`src/rtl/nic8_ctrl_pkg.sv`:
```
// nic8_ctrl_pkg: shared state encoding and field indices for the nic8 sequenced controller
package nic8_ctrl_pkg;
  typedef enum logic [1:0] {FETCH, EXEC, HALT} state_t;
  localparam int SRC_ROM = 0, SRC_RAM = 1, SRC_A = 2, SRC_X = 3, SRC_E = 4;
  localparam int DST_IR = 0, DST_PC = 1, DST_A = 2, DST_B = 3, DST_X = 4, DST_MEM = 5, DST_Q = 6;
  localparam int COND_Z = 0, COND_C = 1;
endpackage

```
`src/rtl/ctrl_decode.sv`:
```
// ctrl_decode: combinational split of the instruction register into selects, dest strobes and jump condition
module ctrl_decode
  import nic8_ctrl_pkg::*;
#(
  parameter int IR_W = 8,
  parameter int SRC_W = 3,
  parameter int DST_W = 3,
  localparam int NSRC = 2 ** SRC_W,
  localparam int NDST = 2 ** DST_W
) (
  input  logic [IR_W-1:0] ir,
  input  logic            flag_zero,
  input  logic            flag_carry,
  output logic [NSRC-1:0] src_sel,
  output logic [NDST-1:0] dst_oh,
  output logic            mem,
  output logic            hlt,
  output logic            alu_to_a,
  output logic            sub,
  output logic            jc
);
  localparam int FW = 2 + SRC_W + DST_W;
  logic [1:0] cond;
  logic [SRC_W-1:0] src;
  logic [DST_W-1:0] dst;
  logic [NSRC-1:0] src_oh, sel_mask;
  always_comb begin
    {cond, src, dst} = ir[IR_W-1 -: FW];
    src_oh = NSRC'(1) << src;
    dst_oh = NDST'(1) << dst;
    sel_mask = '0;
    sel_mask[SRC_E:SRC_ROM] = '1;
    src_sel = ~(src_oh & sel_mask);
    mem = src_oh[SRC_RAM] | dst_oh[DST_MEM];
    hlt = &{src, dst};
    alu_to_a = src_oh[SRC_E] & dst_oh[DST_A];
    sub = cond[COND_Z];
    jc = (cond[COND_C] & flag_carry) | (cond[COND_Z] & flag_zero) | (&cond);
  end
  if (IR_W > FW) begin : g_lo
    logic unused_lo;
    assign unused_lo = ^ir[IR_W-FW-1:0];
  end
endmodule

```
`src/rtl/control_seq.sv`:
```
// control_seq: FETCH/EXEC/HALT sequencer owning the instruction register and latched ALU flags
module control_seq
  import nic8_ctrl_pkg::*;
#(
  parameter int IR_W = 8,
  parameter int SRC_W = 3,
  parameter int DST_W = 3,
  localparam int NSRC = 2 ** SRC_W,
  localparam int NDST = 2 ** DST_W
) (
  input  logic            clk,
  input  logic            reset,
  input  logic [IR_W-1:0] irIn,
  input  logic            memReady,
  input  logic            aluZero,
  input  logic            aluCarry,
  output logic [IR_W-1:0] ir,
  output logic [NSRC-1:0] assertBar,
  output logic [NDST-1:0] loadEn,
  output logic            storeMem,
  output logic            pcInc,
  output logic            doSubtract,
  output logic            doJump,
  output logic            flagZero,
  output logic            flagCarry,
  output logic            halted
);
  state_t state_q, state_d;
  logic [IR_W-1:0] ir_q, ir_d;
  logic zf_q, zf_d, cf_q, cf_d;
  logic [NSRC-1:0] src_sel;
  logic [NDST-1:0] dst_oh, ld_mask;
  logic mem, hlt, alu_to_a, sub, jc, in_fetch, in_exec, done, go;
  ctrl_decode #(.IR_W(IR_W), .SRC_W(SRC_W), .DST_W(DST_W)) u_dec (
    .ir(ir_q), .flag_zero(zf_q), .flag_carry(cf_q), .src_sel(src_sel), .dst_oh(dst_oh),
    .mem(mem), .hlt(hlt), .alu_to_a(alu_to_a), .sub(sub), .jc(jc)
  );
  // strobes are gated by reset so nothing fires in the cycle a reset lands
  always_comb begin
    in_fetch = state_q == FETCH;
    in_exec = state_q == EXEC;
    done = in_exec & (memReady | ~mem);
    go = done & ~reset;
    state_d = state_q == HALT ? HALT : in_fetch ? (memReady ? EXEC : FETCH) : done ? (hlt ? HALT : FETCH) : EXEC;
    ir_d = in_fetch & memReady ? irIn : ir_q;
    zf_d = done & alu_to_a ? aluZero : zf_q;
    cf_d = done & alu_to_a ? aluCarry : cf_q;
    ld_mask = '0;
    ld_mask[DST_A] = 1'b1;
    ld_mask[DST_B] = 1'b1;
    ld_mask[DST_X] = 1'b1;
    ld_mask[DST_Q] = 1'b1;
    assertBar = in_fetch ? ~NSRC'(1) : in_exec ? src_sel : '1;
    doJump = go & dst_oh[DST_PC] & jc;
    loadEn = ({NDST{go}} & dst_oh & ld_mask) | (NDST'(doJump) << DST_PC);
    storeMem = in_exec & dst_oh[DST_MEM] & ~reset;
    pcInc = in_fetch & memReady & ~reset;
    halted = state_q == HALT;
    ir = ir_q;
    doSubtract = sub;
    flagZero = zf_q;
    flagCarry = cf_q;
  end
  always_ff @(posedge clk) begin
    if (reset) begin
      state_q <= FETCH;
      ir_q <= '0;
      zf_q <= 1'b0;
      cf_q <= 1'b0;
    end else begin
      state_q <= state_d;
      ir_q <= ir_d;
      zf_q <= zf_d;
      cf_q <= cf_d;
    end
  end
endmodule

```
`config.mk`:
```
export PLATFORM = asap7
export DESIGN_NAME = control_seq
export DESIGN_NICKNAME = d
export VERILOG_FILES = /design/src/rtl/nic8_ctrl_pkg.sv /design/src/rtl/ctrl_decode.sv /design/src/rtl/control_seq.sv
export SDC_FILE = /design/constraint.sdc
export NUM_CORES = 1
export LEC_CHECK = 0
export BUFFER_PORTS_ARGS = -buffer_cell BUFx4_ASAP7_75t_R
export CORE_ASPECT_RATIO = 1.25
export CORE_MARGIN = 1.5
export CORE_UTILIZATION = 46
export CORNER = TC
export CTS_CLUSTER_DIAMETER = 15
export DETAILED_ROUTE_END_ITERATION = 10
export PLACE_DENSITY = 0.8
export SETUP_SLACK_MARGIN = 15.0
export SLEW_MARGIN = 20
export SYNTH_ARGS = -nofsm -noshare
export SYNTH_HDL_FRONTEND = slang
export SYNTH_SLANG_ARGS = --single-unit
```
`constraint.sdc`:
```
# times in ps, capacitances in fF
create_clock -name clk -period 300 [get_ports clk]
set_input_delay 60 -clock clk [delete_from_list [all_inputs] [get_ports clk]]
set_output_delay 60 -clock clk [all_outputs]
set_load 3 [all_outputs]
```
# Yosys cells after proc, flatten, opt, wreduce, memory -nomap -nowiden

Index checks and enable logic that the tools add are counted.

Add/subtract/negate cells: 0
Multipliers: 0
Divide/modulo/power cells: 0
Order comparisons: 0
Eq/ne operators: 2
Shift-type cells: 2
Mux-type cells: 7
Bitwise gates (word level): 21
Reduce and logical (&&, ||, !) cells: 4

Operator list:

| operator            | count |
|---|---|
| $mux 8              | 2 |
| $and 1x1->1         | 12 |
| $mux 2              | 4 |
| $not 5->8           | 1 |
| $and 7x7->7         | 1 |
| $or 7x2->7          | 1 |
| $shl 1x3->7 const A | 1 |
| $reduce_and 6->1    | 1 |
| $shl 1x3->5 const A | 1 |
| $or 1x1->1          | 4 |
| $eq 2x1->1 const B  | 1 |
| $eq 2x2->1 const B  | 1 |
| $logic_not 2->1     | 1 |
| $not 1->1           | 2 |
| $reduce_and 2->1    | 1 |
| $reduce_or 2->1     | 1 |
| $mux 1              | 1 |

Register bits after elaboration: 12
Latch bits: 0
RAM bits: 0
Bits in read-only memories: 0
Bits of input ports: 13
Output and inout bits: 31
Logic and storage cells: 41
Memories kept: 0

# Depth between registers and ports, before layout

Depth after elaboration: 9
Gate-level depth with buffers: 6
Mapped depth without buffers: 4

# By module

From an unflattened synthesis, not the netlist that was laid out.

Cell total of the unflattened synthesis: 112
Area total of the unflattened synthesis: 12.145 µm²

Modules (own cells, without submodules):

| module      | times used | cells each | area each (µm²) | sequential area each (µm²) |
|---|---|---|---|---|
| control_seq | 1          | 81         | 9.594           | 3.499 |
| ctrl_decode | 1          | 31         | 2.552           | 0.000 |

# Least setup slack after synthesis

No wires, ideal clock.

Path kind: register -> output
Start point: reg state_q[1]
End point: out loadEn[1]
Data arrival time: 239.9 ps
Required time: 240.0 ps
Setup slack: 0.1 ps
Stages on the path, launching flop included: 6
Buffers on the path: 1
Path through: DFFHQNx1 > INVx11 > OR3x1 > NOR2x1 > AND5x1 > BUFx2

Word-level cells in the longest chain between the ends: 6

Ends and longest elaborated chain:

| what                     | RTL line          | RTL |
|---|---|---|
| start, declared          | control_seq.sv:28 | `state_t state_q, state_d;` |
| start signal, assigned   | control_seq.sv:71 | `state_q <= state_d;` |
| $eq 2x1->1               | control_seq.sv:41 | `in_exec = state_q == EXEC;` |
| $and 1x1->1              | control_seq.sv:42 | `done = in_exec & (memReady \| ~mem);` |
| $and 1x1->1              | control_seq.sv:43 | `go = done & ~reset;` |
| $and 1x1->1 (2 in a row) | control_seq.sv:54 | `doJump = go & dst_oh[DST_PC] & jc;` |
| named net doJump         | control_seq.sv:23 | `output logic doJump,` |
| $or 7x2->7               | control_seq.sv:55 | `loadEn = ({NDST{go}} & dst_oh & ld_mask) \| (NDST'(doJump) << DST_PC);` |
| end, declared            | control_seq.sv:19 | `output logic [NDST-1:0] loadEn,` |

The timed path passes the listed nets, and every way through them passes these cells.

# Worst setup path in the final report

Start point: reg state_q[1]
End point: out doJump

Word-level cells in the longest chain between the ends: 5

Ends and longest elaborated chain:

| what                     | RTL line |
|---|---|
| $eq 2x1->1               | control_seq.sv:41 |
| $and 1x1->1              | control_seq.sv:42 |
| $and 1x1->1              | control_seq.sv:43 |
| $and 1x1->1 (2 in a row) | control_seq.sv:54 |
| end, declared            | control_seq.sv:23 |

Every way passes these cells.

==> metrics.md <==
| Metric | Value |
|---|---|
| Synth top area share | `0.327` |
| Worst-path fanout max | `5` |
| Top cell type by total area after synthesis | `DFFHQNx1` |
| Core area | `21.9 um2` |
| Drt first pass iters | `2` |
| Hold path cells | `3` |
| Worst VDD drop | `2370 uV` |
| Unique masters post-synth | `26` |
| Setup Skew | `3.43 ps` |
| Cell-internal power | `85.8 uW` |
| Clock share of power | `0.225` |
| Share of layout cells above drive strength 1 | `0.556` |
| Mapped Area | `10.7 um2` |
| Outcome | `complete, but fails checks` |
| Hold_buf cts | `0` |
| Top Layer Used | `M5` |
| FF+latch count, synth | `12` |
| Clock transition at the registers of the reported paths | `20 ps` |
| Residual DRC count | `0` |
| Skew-Pair Late Insertion Delay | `41 ps` |
| Final min period | `316 ps` |
| GRT overflow | `0` |
| Nets@finish | `149` |
| Total track usage | `0.0559` |
| CP required | `240 ps` |
| Asr flop ratio synth | `0` |
| Vias in the first global route | `926` |
| Final non-filler cell total | `173` |
| Failing checks | `negative setup slack` |
| Clk root buf | `BUFx2` |
| CTS tree | `done` |
| Final Max Tran Viols | `0` |
| Max Freq | `3160 MHz` |
| Post-Syn Instances | `93` |
| Synth-to-Final Area Change | `52.9%` |
| Relative slew margins | `0.774` |
| Synth Warn # | `1` |
| Reg power frac | `0.449` |
| M4 wire len | `28 um` |
| Critical path class | `reg -> out` |
| Main flop type after synthesis | `DFFHQNx1` |
| Final TNS setup | `-68.1 ps` |
| ANT cells | `0` |
| RSZ-0062 raised after global routing | `yes` |
| Setup WS post-layout | `-16.3 ps` |
| Die X | `7.31 um` |
| Ranking of synthesized cells by area | `DFFHQNx1 (33%), OA211x2 (11%), NAND2x1 (7.4%)` |
| Via-to-Cell Ratio | `5.51` |
| Final total power | `126 uW` |
| Pin count of the biggest net entering global routing | `17` |
| IO Count | `44` |
| Setup crit end kind | `primary output` |
| Inst Count DP | `164` |
| Sw Ratio | `0.316` |
| IO Port Bufs | `37` |
| Starting DRT DRC Count | `28` |
| Initial Utilization | `0.489` |
| Global placer's final weighted congestion | `0.496` |
| Fin. Hold Viols | `0` |
| Max_cap viols | `0` |
| Worst hold path class | `in -> reg` |
| Avg WL per Cell | `1.56 um` |
| Cell Pwr Density | `7680 mW/mm2` |
| M2 WL | `93 um` |
| Die area | `61.4 um2` |
| Final setup vio count | `9` |
| Slew @ Worst Pin | `72.2 ps` |
| Antenna Nets Post-Route | `0` |
| Final period util | `1.05` |
| Startpoint types | `flip-flop` |
| DP HPWL | `223 um` |
| Post-synth top cells | `DFFHQNx1 (12), INVx1 (10), OA211x2 (10), BUFx2 (9), NAND2x1 (9)` |
| WL M3 | `127 um` |
| Mean Syn Cell Area | `0.115 um2` |
| CTS Sinks | `12` |
| Sw power | `39.7 uW` |
| Final WL | `270 um` |
| CP arrival | `256 ps` |
| Logic pwr share | `0.325` |
| CTS Buffer Depth | `2` |
| Sequential share of the synthesized area | `0.327` |
| CTS Buf Count | `3` |
| Row cnt | `19` |
| DIE HEIGHT | `8.39 um` |
| P_leak | `18.1 nW` |
| H-tree Lvls | `1` |
| Global-route wire length before repair | `428 um` |
| Count leader, synth | `DFFHQNx1` |
| DR vias | `954` |
| FF-to-FF path depth | `7` |
-- metal layers --
layer | GRT usage | vias to the layer above
M5 | 0.0315 | 0
M3 | 0.107 | 71
M1 | - | 389
M4 | 0.0259 | 29
M7 | 0 | -
M6 | 0 | 0
M2 | 0.111 | 465
-- critical path, stage by stage, from the launching register on --
cell,delay (ps)
DFFHQNx2,77
INVx11,9
OR3x1,34
NOR2x1,25
AND5x2,49
BUFx6f,21
-- cell usage in the layout (no fill, tap or decap), types with 4 or more instances in the layout --
| cell type | instances |
|---|---|
| OA211x2 | 10 |
| NOR2x1 | 4 |
| BUFx3 | 10 |
| AND4x1 | 4 |
| BUFx6f | 7 |
| INVx1 | 10 |
| BUFx4 | 30 |
| BUFx2 | 4 |
| NAND2x1 | 9 |
| DFFHQNx1 | 11 |
| OR3x2 | 4 |
| OR3x1 | 6 |
-- state kept, by name (all words and copies together) (netlist names) --
register,count
flagZero,1
flagCarry,1
ir,8
state_q,2
-- through the flow --
step	util	hold WS, ps	area [um2]	setup WS (ps)
floorplan	-	65.8	11.1	20.1
global placement	0.700	79.0	15.3	18.8
detailed placement	0.700	79.6	15.3	15.7
CTS	0.738	47.6	16.1	-15.0
global route	0.748	48.0	16.4	-22.0
finish	0.748	49.2	16.4	-16.3
-- kinds of logic (layout without fill, tap and decap cells) --
| group | after synthesis | after routing | share of synthesized area |
|---|---|---|---|
| AOI/OAI and AO/OA | 14 | 14 | 0.146 |
| buffers and inverters | 27 | 65 | 0.181 |
| DFF | 12 | 12 | 0.327 |
| other | 2 | 6 | 0.00817 |
| and+or+nand+nor | 38 | 38 | 0.338 |
-- power by group through the flow --
stage / Sequential [mW] / Clock, mW / Combinational (mW)
finish: 0.0564 / 0.0283 / 0.0409
global route: 0.0566 / 0.0300 / 0.0427
CTS: 0.0563 / 0.0286 / 0.0403
detailed placement: 0.0581 / 0 / 0.0397
global placement: 0.0580 / 0 / 0.0393
floorplan: 0.0580 / 0 / 0.0264
-- worst paths after layout --
check,from,end,slack (ps)
setup / recovery,state_q[1]$_SDFF_PP0_,doJump,-16
hold / removal,reset,state_q[1]$_SDFF_PP0_,49
setup reg to reg,state_q[1]$_SDFF_PP0_,flagCarry$_SDFFE_PP0P_,33
hold reg to reg,flagZero$_SDFFE_PP0P_,flagZero$_SDFFE_PP0P_,80
-- area by class of cell --
cell class	count	area, um2
fill	130	5.53
multi-input combinational	52	5.35
timing repair buffer	47	4.96
sequential	12	3.51
tap	38	1.11
inverter	14	0.875
clock buffer	4	0.292
tie	6	0.262
-- what timing repair did --
action,in CTS,in global routing
hold endpoints to repair,0,0
setup buffers,3,2
cloned,0,0
endpoints found under the setup margin,10,11
resized for setup,12,2
pin swaps,5,5
Note: power is estimated with default switching activity, not from simulation.
